<file path="config.mk">
export PLATFORM = ihp-sg13g2
export DESIGN_NAME = pid_multi_axis
export DESIGN_NICKNAME = d
export VERILOG_FILES = /design/src/rtl/drone_pkg.sv /design/src/rtl/sat_clamp.sv /design/src/rtl/pid_multi_axis.sv
export SDC_FILE = /design/constraint.sdc
export NUM_CORES = 2
export LEC_CHECK = 0
export ABC_AREA = 1
export BUFFER_PORTS_ARGS = -buffer_cell sg13g2_buf_2
export CORE_MARGIN = 25
export CORE_UTILIZATION = 40
export CTS_CLUSTER_DIAMETER = 80
export DETAILED_ROUTE_END_ITERATION = 8
export GPL_TIMING_DRIVEN = 1
export PLACE_DENSITY = 0.67
export RECOVER_POWER = 100
export SETUP_SLACK_MARGIN = 0.2
export SLEW_MARGIN = 20
export SYNTH_ARGS = -nofsm -noshare
export SYNTH_HDL_FRONTEND = slang
export SYNTH_SLANG_ARGS = --single-unit
</file>
<file path="constraint.sdc">
create_clock -name clk -period 4.8 [get_ports clk]
set_input_delay 0.96 -clock clk [delete_from_list [all_inputs] [get_ports clk]]
set_output_delay 0.96 -clock clk [all_outputs]
set_load 0.02 [all_outputs]
</file>
<file path="src/rtl/drone_pkg.sv">
`default_nettype none
// ============================================================================
// Module      : drone_pkg
// Description : Shared constants for the flight-control datapath: PID engine
//               state encoding, default datapath widths and channel indices.
// Revision    : 1.0 - initial release
// ============================================================================
package drone_pkg;

  // PID engine sequencer states
  localparam logic [2:0] S_IDLE = 3'd0;
  localparam logic [2:0] S_ERR  = 3'd1;
  localparam logic [2:0] S_P    = 3'd2;
  localparam logic [2:0] S_I    = 3'd3;
  localparam logic [2:0] S_D    = 3'd4;
  localparam logic [2:0] S_OUT  = 3'd5;
  localparam logic [2:0] S_DONE = 3'd6;

  // Default datapath widths
  localparam int DW_DEF = 16;  // signed target/measurement/output width
  localparam int KW_DEF = 8;   // unsigned gain width
  localparam int AW_DEF = 40;  // signed accumulator width

  // Channel assignment
  localparam int CH_PITCH  = 0;
  localparam int CH_ROLL   = 1;
  localparam int CH_YAW    = 2;
  localparam int CH_HEIGHT = 3;

endpackage
`default_nettype wire

</file>
<file path="src/rtl/sat_clamp.sv">
`default_nettype none
// ============================================================================
// Module      : sat_clamp
// Description : Combinational signed clamp. Limits a signed IW-bit value to
//               [LO, HI] and narrows it to OW bits; hit flags a clamp event.
// Revision    : 1.0 - initial release
// Ports       : raw   in  IW  signed value to be limited
//               value out OW  signed limited value
//               hit   out 1   raw was outside [LO, HI]
// ============================================================================
module sat_clamp #(
  parameter int     IW = 17,
  parameter int     OW = 16,
  parameter longint HI = 32767,
  parameter longint LO = -32768
) (
  input  logic signed [IW-1:0] raw,
  output logic signed [OW-1:0] value,
  output logic                 hit
);

  localparam logic signed [IW-1:0] c_hi = IW'(HI);
  localparam logic signed [IW-1:0] c_lo = IW'(LO);

  always_comb begin
    value = raw[OW-1:0];
    hit   = 1'b0;
    if (raw > c_hi) begin
      value = c_hi[OW-1:0];
      hit   = 1'b1;
    end else if (raw < c_lo) begin
      value = c_lo[OW-1:0];
      hit   = 1'b1;
    end
  end

endmodule
`default_nettype wire

</file>
<file path="src/rtl/pid_multi_axis.sv">
`default_nettype none
// ============================================================================
// Module      : pid_multi_axis
// Description : Time-multiplexed PID engine for N_CH channels sharing one
//               signed multiplier. Per channel: ERR -> P -> I -> D -> OUT,
//               with saturating error, anti-windup integrator and output clamp.
// Revision    : 1.0 - initial release
// Ports       : clk, rst_n      clock, async active-low reset
//               start           one-cycle run request (IDLE only)
//               arm             0 = zero outputs and clear history for the run
//               clear_i         zero integrators/previous errors (IDLE only)
//               tgt, meas       packed signed targets / measurements
//               kp, ki, kd      packed unsigned gains
//               busy            run in progress
//               done            one-cycle completion pulse
//               corr            packed signed corrections, held between runs
//               sat             per-channel output-clamp flags
// ============================================================================
module pid_multi_axis
  import drone_pkg::*;
#(
  parameter int     N_CH    = 3,
  parameter int     DW      = DW_DEF,
  parameter int     KW      = KW_DEF,
  parameter int     AW      = AW_DEF,
  parameter int     SHIFT   = 4,
  parameter longint I_LIM   = 100000,
  parameter longint OUT_LIM = 30000
) (
  input  logic               clk,
  input  logic               rst_n,
  input  logic               start,
  input  logic               arm,
  input  logic               clear_i,
  input  logic [N_CH*DW-1:0] tgt,
  input  logic [N_CH*DW-1:0] meas,
  input  logic [N_CH*KW-1:0] kp,
  input  logic [N_CH*KW-1:0] ki,
  input  logic [N_CH*KW-1:0] kd,
  output logic               busy,
  output logic               done,
  output logic [N_CH*DW-1:0] corr,
  output logic [N_CH-1:0]    sat
);

  localparam int            CW     = (N_CH > 1) ? $clog2(N_CH) : 1;
  localparam logic [CW-1:0] c_last = CW'(N_CH - 1);

  logic [2:0]           r_state;
  logic [CW-1:0]        r_ch;
  logic                 r_arm;
  logic signed [DW-1:0] r_tgt    [N_CH];
  logic signed [DW-1:0] r_meas   [N_CH];
  logic [KW-1:0]        r_kp     [N_CH];
  logic [KW-1:0]        r_ki     [N_CH];
  logic [KW-1:0]        r_kd     [N_CH];
  logic signed [AW-1:0] r_iacc   [N_CH];
  logic signed [DW-1:0] r_prev   [N_CH];
  logic signed [DW-1:0] r_corr_w [N_CH];
  logic [N_CH-1:0]      r_sat_w;
  logic signed [DW-1:0] r_e;
  logic signed [DW:0]   r_d;
  logic signed [AW-1:0] r_acc;

  logic signed [DW:0]   w_diff;
  logic signed [DW-1:0] w_e;
  logic signed [AW:0]   w_isum;
  logic signed [AW-1:0] w_inew;
  logic signed [DW+1:0] w_ddiff;
  logic signed [DW:0]   w_d;
  logic [KW-1:0]        w_gain;
  logic signed [AW-1:0] w_opnd;
  logic signed [AW-1:0] w_prod;
  logic signed [AW-1:0] w_shr;
  logic signed [DW-1:0] w_out;
  logic                 w_out_hit;
  logic signed [DW-1:0] w_corr_new;
  logic                 w_sat_new;
  logic                 w_e_hit, w_i_hit, w_d_hit;
  logic                 w_unused_hits;

  // Error is formed one bit wider so the subtraction itself cannot wrap
  assign w_diff  = (DW+1)'(r_tgt[r_ch]) - (DW+1)'(r_meas[r_ch]);
  assign w_isum  = (AW+1)'(r_iacc[r_ch]) + (AW+1)'(w_e);
  assign w_ddiff = (DW+2)'(w_e) - (DW+2)'(r_prev[r_ch]);

  sat_clamp #(
    .IW(DW+1), .OW(DW),
    .HI((64'sd1 <<< (DW-1)) - 64'sd1), .LO(-(64'sd1 <<< (DW-1)))
  ) u_err_sat (.raw(w_diff), .value(w_e), .hit(w_e_hit));

  sat_clamp #(
    .IW(AW+1), .OW(AW), .HI(I_LIM), .LO(-I_LIM)
  ) u_int_sat (.raw(w_isum), .value(w_inew), .hit(w_i_hit));

  sat_clamp #(
    .IW(DW+2), .OW(DW+1),
    .HI((64'sd1 <<< DW) - 64'sd1), .LO(-(64'sd1 <<< DW))
  ) u_der_sat (.raw(w_ddiff), .value(w_d), .hit(w_d_hit));

  // Only the output clamp event is reported; the others just limit values
  assign w_unused_hits = w_e_hit | w_i_hit | w_d_hit;

  // Shared multiplier: operand pair selected by the current term state.
  // The integrator operand is the value already updated in ERR.
  always_comb begin
    w_gain = r_kp[r_ch];
    w_opnd = AW'(r_e);
    case (r_state)
      S_I: begin
        w_gain = r_ki[r_ch];
        w_opnd = r_iacc[r_ch];
      end
      S_D: begin
        w_gain = r_kd[r_ch];
        w_opnd = AW'(r_d);
      end
      default: ;
    endcase
  end

  assign w_prod = AW'($signed({1'b0, w_gain})) * w_opnd;
  assign w_shr  = r_acc >>> SHIFT;

  sat_clamp #(
    .IW(AW), .OW(DW), .HI(OUT_LIM), .LO(-OUT_LIM)
  ) u_out_sat (.raw(w_shr), .value(w_out), .hit(w_out_hit));

  assign w_corr_new = r_arm ? w_out : '0;
  assign w_sat_new  = r_arm & w_out_hit;

  always_ff @(posedge clk or negedge rst_n) begin
    if (!rst_n) begin
      r_state <= S_IDLE;
      r_ch    <= '0;
      r_arm   <= 1'b0;
      r_sat_w <= '0;
      r_e     <= '0;
      r_d     <= '0;
      r_acc   <= '0;
      busy    <= 1'b0;
      done    <= 1'b0;
      corr    <= '0;
      sat     <= '0;
      for (int c = 0; c < N_CH; c++) begin
        r_tgt[c]    <= '0;
        r_meas[c]   <= '0;
        r_kp[c]     <= '0;
        r_ki[c]     <= '0;
        r_kd[c]     <= '0;
        r_iacc[c]   <= '0;
        r_prev[c]   <= '0;
        r_corr_w[c] <= '0;
      end
    end else begin
      done <= 1'b0;
      case (r_state)
        S_IDLE: begin
          if (clear_i) begin
            for (int c = 0; c < N_CH; c++) begin
              r_iacc[c] <= '0;
              r_prev[c] <= '0;
            end
          end
          if (start) begin
            for (int c = 0; c < N_CH; c++) begin
              r_tgt[c]  <= tgt[c*DW +: DW];
              r_meas[c] <= meas[c*DW +: DW];
              r_kp[c]   <= kp[c*KW +: KW];
              r_ki[c]   <= ki[c*KW +: KW];
              r_kd[c]   <= kd[c*KW +: KW];
            end
            r_arm   <= arm;
            r_ch    <= '0;
            busy    <= 1'b1;
            r_state <= S_ERR;
          end
        end
        S_ERR: begin
          r_e          <= w_e;
          r_d          <= w_d;
          r_iacc[r_ch] <= r_arm ? w_inew : '0;
          r_state      <= S_P;
        end
        S_P: begin
          r_acc   <= w_prod;
          r_state <= S_I;
        end
        S_I: begin
          r_acc   <= r_acc + w_prod;
          r_state <= S_D;
        end
        S_D: begin
          r_acc   <= r_acc + w_prod;
          r_state <= S_OUT;
        end
        S_OUT: begin
          r_corr_w[r_ch] <= w_corr_new;
          r_sat_w[r_ch]  <= w_sat_new;
          r_prev[r_ch]   <= r_arm ? r_e : '0;
          if (r_ch == c_last) begin
            // Publish all channels together so corr only changes with done
            for (int c = 0; c < N_CH; c++) begin
              if (CW'(c) == r_ch) begin
                corr[c*DW +: DW] <= w_corr_new;
                sat[c]           <= w_sat_new;
              end else begin
                corr[c*DW +: DW] <= r_corr_w[c];
                sat[c]           <= r_sat_w[c];
              end
            end
            busy    <= 1'b0;
            done    <= 1'b1;
            r_state <= S_DONE;
          end else begin
            r_ch    <= r_ch + CW'(1);
            r_state <= S_ERR;
          end
        end
        S_DONE: r_state <= S_IDLE;
        default: r_state <= S_IDLE;
      endcase
    end
  end

endmodule
`default_nettype wire

</file>
* Yosys cells after proc, flatten, opt, wreduce, memory -nomap -nowiden
Cells that the tools add are included.
** Storage, ports and cells
- Register bits :: 519
- Word-level logic and storage cells :: 149
- Output and inout bits :: 53
** Cells by class
- Reductions and logical operators :: 14
- Order comparisons :: 12
- Bitwise operators :: 2
- $add $sub $neg :: 5
- Equal/unequal tests :: 12
- Mux-type cells :: 68
- $mul :: 1
** Operator list (count)
- 2-to-1 mux 16 bit :: 16
- 2-to-1 mux 40 bit :: 6
- one-hot mux 120 bit (2 select lines) :: 1
- one-hot mux 40 bit (2 select lines) :: 2
- bitwise mux 120 bit :: 1
- 2-to-1 mux 120 bit :: 1
- binary-select mux 16 bit (select 2 bit) :: 3
- bitwise mux 48 bit :: 2
- one-hot mux 48 bit (2 select lines) :: 1
- binary-select mux 40 bit (select 2 bit) :: 1
- demux 40 bit (select 2 bit) :: 1
- binary-select mux 8 bit (select 2 bit) :: 3
- 2-to-1 mux 48 bit :: 1
- 2-to-1 mux 8 bit :: 6
- adder 40 x 16 -> 41 bit :: 1
- greater-than comparator 41 x 18 -> 1 bit (second input constant) :: 1
- less-than comparator 41 x 18 -> 1 bit (second input constant) :: 1
- adder 40 bit :: 1
- multiplier 9 x 40 -> 40 bit :: 1
- greater-than comparator 36 x 16 -> 1 bit (second input constant) :: 1
- less-than comparator 36 x 16 -> 1 bit (second input constant) :: 1
- 2-to-1 mux 17 bit :: 2
- subtractor 16 x 16 -> 17 bit :: 2
- demux 16 bit (select 2 bit) :: 1
- 34 further kinds :: 57

* Longest topological paths before layout
- Word-level depth :: 15
- Mapped depth :: 72
- Mapped depth without buffers :: 68

* By module
Synthesis repeated with hierarchy kept, for this count alone.
** Second synthesis, totals
- Cells, all modules :: 5236
- Area, all modules :: 70338.1 um^2
** Modules (own cells, without submodules)
- pid_multi_axis :: area each 67680.0 um^2, times used 1, cells an instance 4931
- sat_clamp at u_int_sat :: area each 1230.2 um^2, times used 1, cells an instance 138
- sat_clamp at u_out_sat :: area each 785.6 um^2, times used 1, cells an instance 91
- sat_clamp at u_der_sat :: area each 328.4 um^2, times used 1, cells an instance 39
- sat_clamp at u_err_sat :: area each 313.9 um^2, times used 1, cells an instance 37

* Worst setup path after synthesis
Ideal clock, no wire load.
- Path type :: reg2reg
- Start point :: register r_state[1]
- End point :: register r_acc[39]
- Data required time :: 4.680 ns
- Arrival time :: 4.687 ns
- Setup slack :: -0.008 ns
- Stages on the path, launching flop included :: 56
- Clock period less this slack :: 4.808 ns
- Path through :: dfrbpq_1 buf_16 nor3_2 buf_8 nor2_2 buf_8 buf_16 buf_16 a22oi_1 nand2_2 nand2_2 xor2_1 xor2_1 xor2_1 xor2_1 xor2_1 inv_1 xnor2_1 [... 20 more ...] nand3_1 nand2_2 nand3_1 nand2_2 nand2_2 nand2_2 nand3_1 nand2_2 nand3_1 nand2_2 nand3_1 nand2_2 nand2_2 nand2_2 nand2_2 nand3_1 nand3_1 a21oi_2
** Between the ends
- Cells in the longest elaborated chain, start to end :: 5
** Ends and longest elaborated chain
- start, declared :: RTL line pid_multi_axis.sv:49 : logic [2:0] r_state;
- start signal, assigned :: RTL line pid_multi_axis.sv:134 : r_state <= S_IDLE;
- start signal, assigned :: RTL line pid_multi_axis.sv:176 : r_state <= S_ERR;
- start signal, assigned :: RTL line pid_multi_axis.sv:183 : r_state <= S_P;
- == test 3 bit / == test 3 x 2 -> 1 bit (equally long branches) :: RTL line pid_multi_axis.sv:109, pid_multi_axis.sv:157
- one-hot mux 8 bit (2 select lines) / one-hot mux 40 bit (2 select lines) (equally long branches) :: RTL line pid_multi_axis.sv:109 : case (r_state)
- multiplier 9 x 40 -> 40 bit :: RTL line pid_multi_axis.sv:122 : assign w_prod = AW'($signed({1'b0, w_gain})) * w_opnd;
- adder 40 bit :: RTL line pid_multi_axis.sv:190, pid_multi_axis.sv:194
- one-hot mux 40 bit (2 select lines) :: RTL line pid_multi_axis.sv:157 : case (r_state)
- end signal, assigned :: RTL line pid_multi_axis.sv:186 : r_acc <= w_prod;
- end signal, assigned :: RTL line pid_multi_axis.sv:190 : r_acc <= r_acc + w_prod;
- end signal, assigned :: RTL line pid_multi_axis.sv:194 : r_acc <= r_acc + w_prod;
- end, declared :: RTL line pid_multi_axis.sv:63 : logic signed [AW-1:0] r_acc;
Several ways; a longest one is shown, not always the timed one.
A chain may end at the register's enable or synchronous reset.

* Worst setup path in the final report
- Start point :: register r_ch[0]
- End point :: register r_iacc[11] (netlist bit)
** Between the ends
- Cells in the longest elaborated chain, start to end :: 15
** Ends and longest elaborated chain
- start, declared :: RTL line pid_multi_axis.sv:50 : logic [CW-1:0] r_ch;
- start signal, assigned :: RTL line pid_multi_axis.sv:216 : r_ch <= r_ch + CW'(1);
- inverter 2 -> 3 bit (*) :: RTL line pid_multi_axis.sv:83, pid_multi_axis.sv:84, pid_multi_axis.sv:182
- binary-select mux 16 bit (select 2 bit) :: RTL line pid_multi_axis.sv:83 : assign w_diff = (DW+1)'(r_tgt[r_ch]) - (DW+1)'(r_meas[r_ch]);
- 2-to-1 mux 16 bit (not written as such) (2 in a row) :: RTL line pid_multi_axis.sv:83
- subtractor 16 x 16 -> 17 bit :: RTL line pid_multi_axis.sv:83
- less-than comparator 17 x 16 -> 1 bit :: RTL line sat_clamp.sv:31 : end else if (raw < c_lo) begin
- 2-to-1 mux 16 bit :: RTL line sat_clamp.sv:31
- 2-to-1 mux 16 bit :: RTL line sat_clamp.sv:28 : if (raw > c_hi) begin
- adder 40 x 16 -> 41 bit :: RTL line pid_multi_axis.sv:84 : assign w_isum = (AW+1)'(r_iacc[r_ch]) + (AW+1)'(w_e);
- less-than comparator 41 x 18 -> 1 bit :: RTL line sat_clamp.sv:31
- 2-to-1 mux 40 bit :: RTL line sat_clamp.sv:31
- 2-to-1 mux 40 bit :: RTL line sat_clamp.sv:28
- 2-to-1 mux 40 bit :: RTL line pid_multi_axis.sv:182 : r_iacc[r_ch] <= r_arm ? w_inew : '0;
- bitwise mux 120 bit (*) :: RTL line pid_multi_axis.sv:182
- one-hot mux 120 bit (2 select lines) (*) :: RTL line pid_multi_axis.sv:157
- end signal, assigned by index :: RTL line pid_multi_axis.sv:182
- end, declared :: RTL line pid_multi_axis.sv:57 : logic signed [AW-1:0] r_iacc [N_CH];
Mark *: on every way between the ends. The rest lies on a longest branch, timed or not. The select of a mux whose other input is x is not followed.

==> summary.md <==
| Metric | Value |
|---|---|
| Number of core rows | `96` |
| Final Slew Violations | `0` |
| First-pass GRT wire length | `approximately 200000 um` |
| Worst reg-to-reg path cell count | `just under 70` |
| Worst path most repeated cell | `buf_1` |
| Core ar. | `133000 sq um` |
| Number of routed nets with antenna violations | `0` |
| Crit end category | `flop` |
| Largest cells by area after synthesis | `dfrbpq_1 40%, nand2_1 11%, mux2_1 6.2%` |
| Worst hold-check path type | `reg2reg` |
| Worst reg-to-reg setup slack | `-1080 ps` |
| H-tree levels | `4` |
| Clock Latency Late Sink | `~350 ps` |
| Clock sink count | `about 440` |
| Top Ports | `between 200 and 250` |
| Largest area contributor in the netlist | `dfrbpq_1` |
| Initial antenna violation count | `0` |
| Worst setup margin | `-1080 ps` |
| Via count | `between 30000 and 40000` |
| Crit path max fanout | `5` |
| Die height | `416 um` |
| Number of max-cap violations | `0` |
| Seq/Total Area, Yosys | `0.399` |
| Fillers | `7477` |
| Total grt overflow | `0` |
| Total routed wirelength | `approximately 130000 um` |
| GRT Util Overall | `0.0943` |
| Synthesized cell area | `around 54000 sq um` |
| DR pass1 iterations | `5` |
| Share of layout cells above drive strength 1 | `0.162` |
| Syn avg cell area | `about 14 sq um` |
| Most common cell in the netlist | `nand2_1` |
| Hold_sp | `r_iacc[86]$_DFFE_PN0P_` |
| Antenna cells | `0` |
| Starting density of the core | `0.404` |
| Final Instance Area | `70400 sq um` |
| Fmax | `around 0.17 GHz` |
| Largest net degree at the start of global routing | `17` |
| Worst Path Required | `about 5000 ps` |
| Port Buffer Count | `~230` |
| Hold Violations, Final | `0` |
| RR Startpoint | `r_ch[0]$_DFFE_PN0P_` |
| Failing checks | `max-fanout violations, negative setup slack` |
| Util after Layout | `0.531` |
| DRT Metal2 WL | `slightly below 70000 um` |
| Final Critical Period | `approximately 5900 ps` |
| Slowest CP cell | `dfrbpq_2` |
| Die X | `416 um` |
| GP Congestion | `around 0.5` |
| Metal3 WL | `between 50000 and 60000 um` |
| Wire per inst | `about 24 um` |
| TritonCTS clock tree | `done` |
| Hold EP | `r_iacc[86]$_DFFE_PN0P_` |
| Worst slew margin | `0.838` |
| Crit path buffers/inverters | `38` |
| Cell count after synthesis | `roughly 3700` |
| # DRC | `0` |
| Top cells by count, synth | `784 x nand2_1, 436 x dfrbpq_1, 278 x inv_1` |
| RSZ-0062 raised after global routing | `yes` |
| Reg2reg end | `r_iacc[11]$_DFFE_PN0P_` |
| Top delay family on crit path | `buffers and inverters` |
| Synth-to-Final Area Change | `31.4%` |
| Post-placement cell area | `61400 sq um` |
| YS warnings | `1` |
| Stages on the worst setup path | `a little under 70` |
| Synth top area share | `0.399` |
| Worst EP arrival | `around 6000 ps` |
| Setup Skew | `between 50 and 60 ps` |
| Post-Syn Nets | `roughly 3900` |
| Via density | `about 5.6` |
| CP peak stage delay | `~240 ps` |
| Tapcells | `0` |
| Worst hold stages | `2` |
| Setup-failing EPs final | `86` |
| Initial drt markers | `between 1500 and 2000` |
| TritonCTS buffer count | `77` |
| Die area | `roughly 170000 sq um` |
| Clk root buf | `buf_16` |
| Clock Pin Slew Worst Setup and Hold Paths | `~30 ps` |
| Slew @ Worst Pin | `~400 ps` |
| Crit path launch type | `flop` |
| Netlist cell types | `37` |
| # hold bufs at CTS | `0` |
| Tcrit/Tclk final | `1.22` |
| Post-synth top flop | `dfrbpq_1` |
| Clock Tree Buf Depth | `3` |
| Status | `complete, but fails checks` |
| Metal4 WL | `9480 um` |
| Nets | `between 5000 and 6000` |
| Synthesized flop and latch total | `between 400 and 500` |
| Number of global-route vias before repair | `a little under 30000` |
| Pre-CTS WS | `-664 ps` |
| Critical path class | `reg2reg` |
| HPWL after DPL | `approximately 96000 um` |
| Max-fanout violation count | `1` |
[per-stage QoR]
stage / hold slack (ps) / TNS (ps) / instances
2_1_floorplan: 266 / 0 / 3743
3_3_place_gp: 278 / -20090 / 4815
3_5_place_dp: 281 / -29390 / 4815
4_1_cts: 288 / -14230 / 5319
5_1_grt: 300 / -101050 / 5416
6_report: 288 / -69970 / 5416
[cell families after synthesis]
logic type,after synthesis,synth area share
AND/OR/NAND/NOR,1781,0.277
XOR/XNOR,297,0.0805
AO/OA/AOI/OAI,509,0.0929
buffers and inverters,537,0.0892
multiplexers,183,0.0620
flip-flops,436,0.399
[worst max path at each step]
stage	start	end
global placement	r_ch[0]$_DFFE_PN0P_	r_acc[39]$_DFFE_PN0P_
global route	r_ch[0]$_DFFE_PN0P_	r_iacc[11]$_DFFE_PN0P_
CTS	r_ch[0]$_DFFE_PN0P_	r_acc[39]$_DFFE_PN0P_
detailed placement	r_ch[0]$_DFFE_PN0P_	r_acc[37]$_DFFE_PN0P_
finish	r_ch[0]$_DFFE_PN0P_	r_iacc[11]$_DFFE_PN0P_
floorplan	r_state[1]$_DFFE_PN0P_	r_acc[39]$_DFFE_PN0P_
[tightest hold or removal path, cell delays in order, from the launching register on]
cell,delay (ps)
dfrbpq_1,170
nand2_1,40
o21ai_1,40
[cell usage in the layout (no fill, tap or decap), types with 12 or more instances in the layout]
master	n
buf_2	307
a221oi_1	33
mux2_1	183
a21oi_2	38
nor2b_2	13
or2_1	15
nand4_1	29
dfrbpq_1	432
nand2b_1	72
nor2b_1	67
buf_8	57
inv_2	32
buf_4	18
a21oi_1	164
nand3b_1	26
nand2_1	696
xnor2_1	164
a21o_1	24
o21ai_1	229
buf_1	1403
a22oi_1	21
buf_16	99
nor2_2	46
and2_1	33
nand2_2	231
inv_1	279
nor2_1	247
inv_4	12
nand3_1	262
xor2_1	133
[state kept, by name (all words and copies together), names as in the netlist, 17 cells and up]
signal and count:
r_kp 24, r_meas 48, r_prev 48, r_corr_w 32, r_acc 40, r_ki 24
r_kd 24, corr 48, r_tgt 48, r_iacc 54, r_d 17
[timing repair]
action / in CTS / in global routing
setup endpoints to repair: 77 / 90
gates resized for setup: 93 / 200
pin swaps: 80 / 146
setup buffers: 410 / 97
[area by class of cell]
cell class,count,area [sq um],share of cell area
Inverter,319,1890,0.0268
Clock inverter,7,49.0,0.000696
Multi-Input combinational cell,2770,28000,0.398
Sequential cell,436,21400,0.304
Timing Repair Buffer,1797,15100,0.215
Clock buffer,87,3920,0.0558
[metal layers]
| metal | global-route usage | vias up | part of all wire |
|---|---|---|---|
| Metal5 | 0 | - | 0.00011 |
| Metal4 | 0.00907 | 4 | 0.073 |
| Metal1 | - | 15800 | - |
| Metal3 | 0.140 | 1112 | 0.40 |
| Metal2 | 0.239 | 13600 | 0.53 |
Power is left out: the tool's default activity adds up to more than one toggle a clock period on the data nets, which glitch-free logic cannot reach.
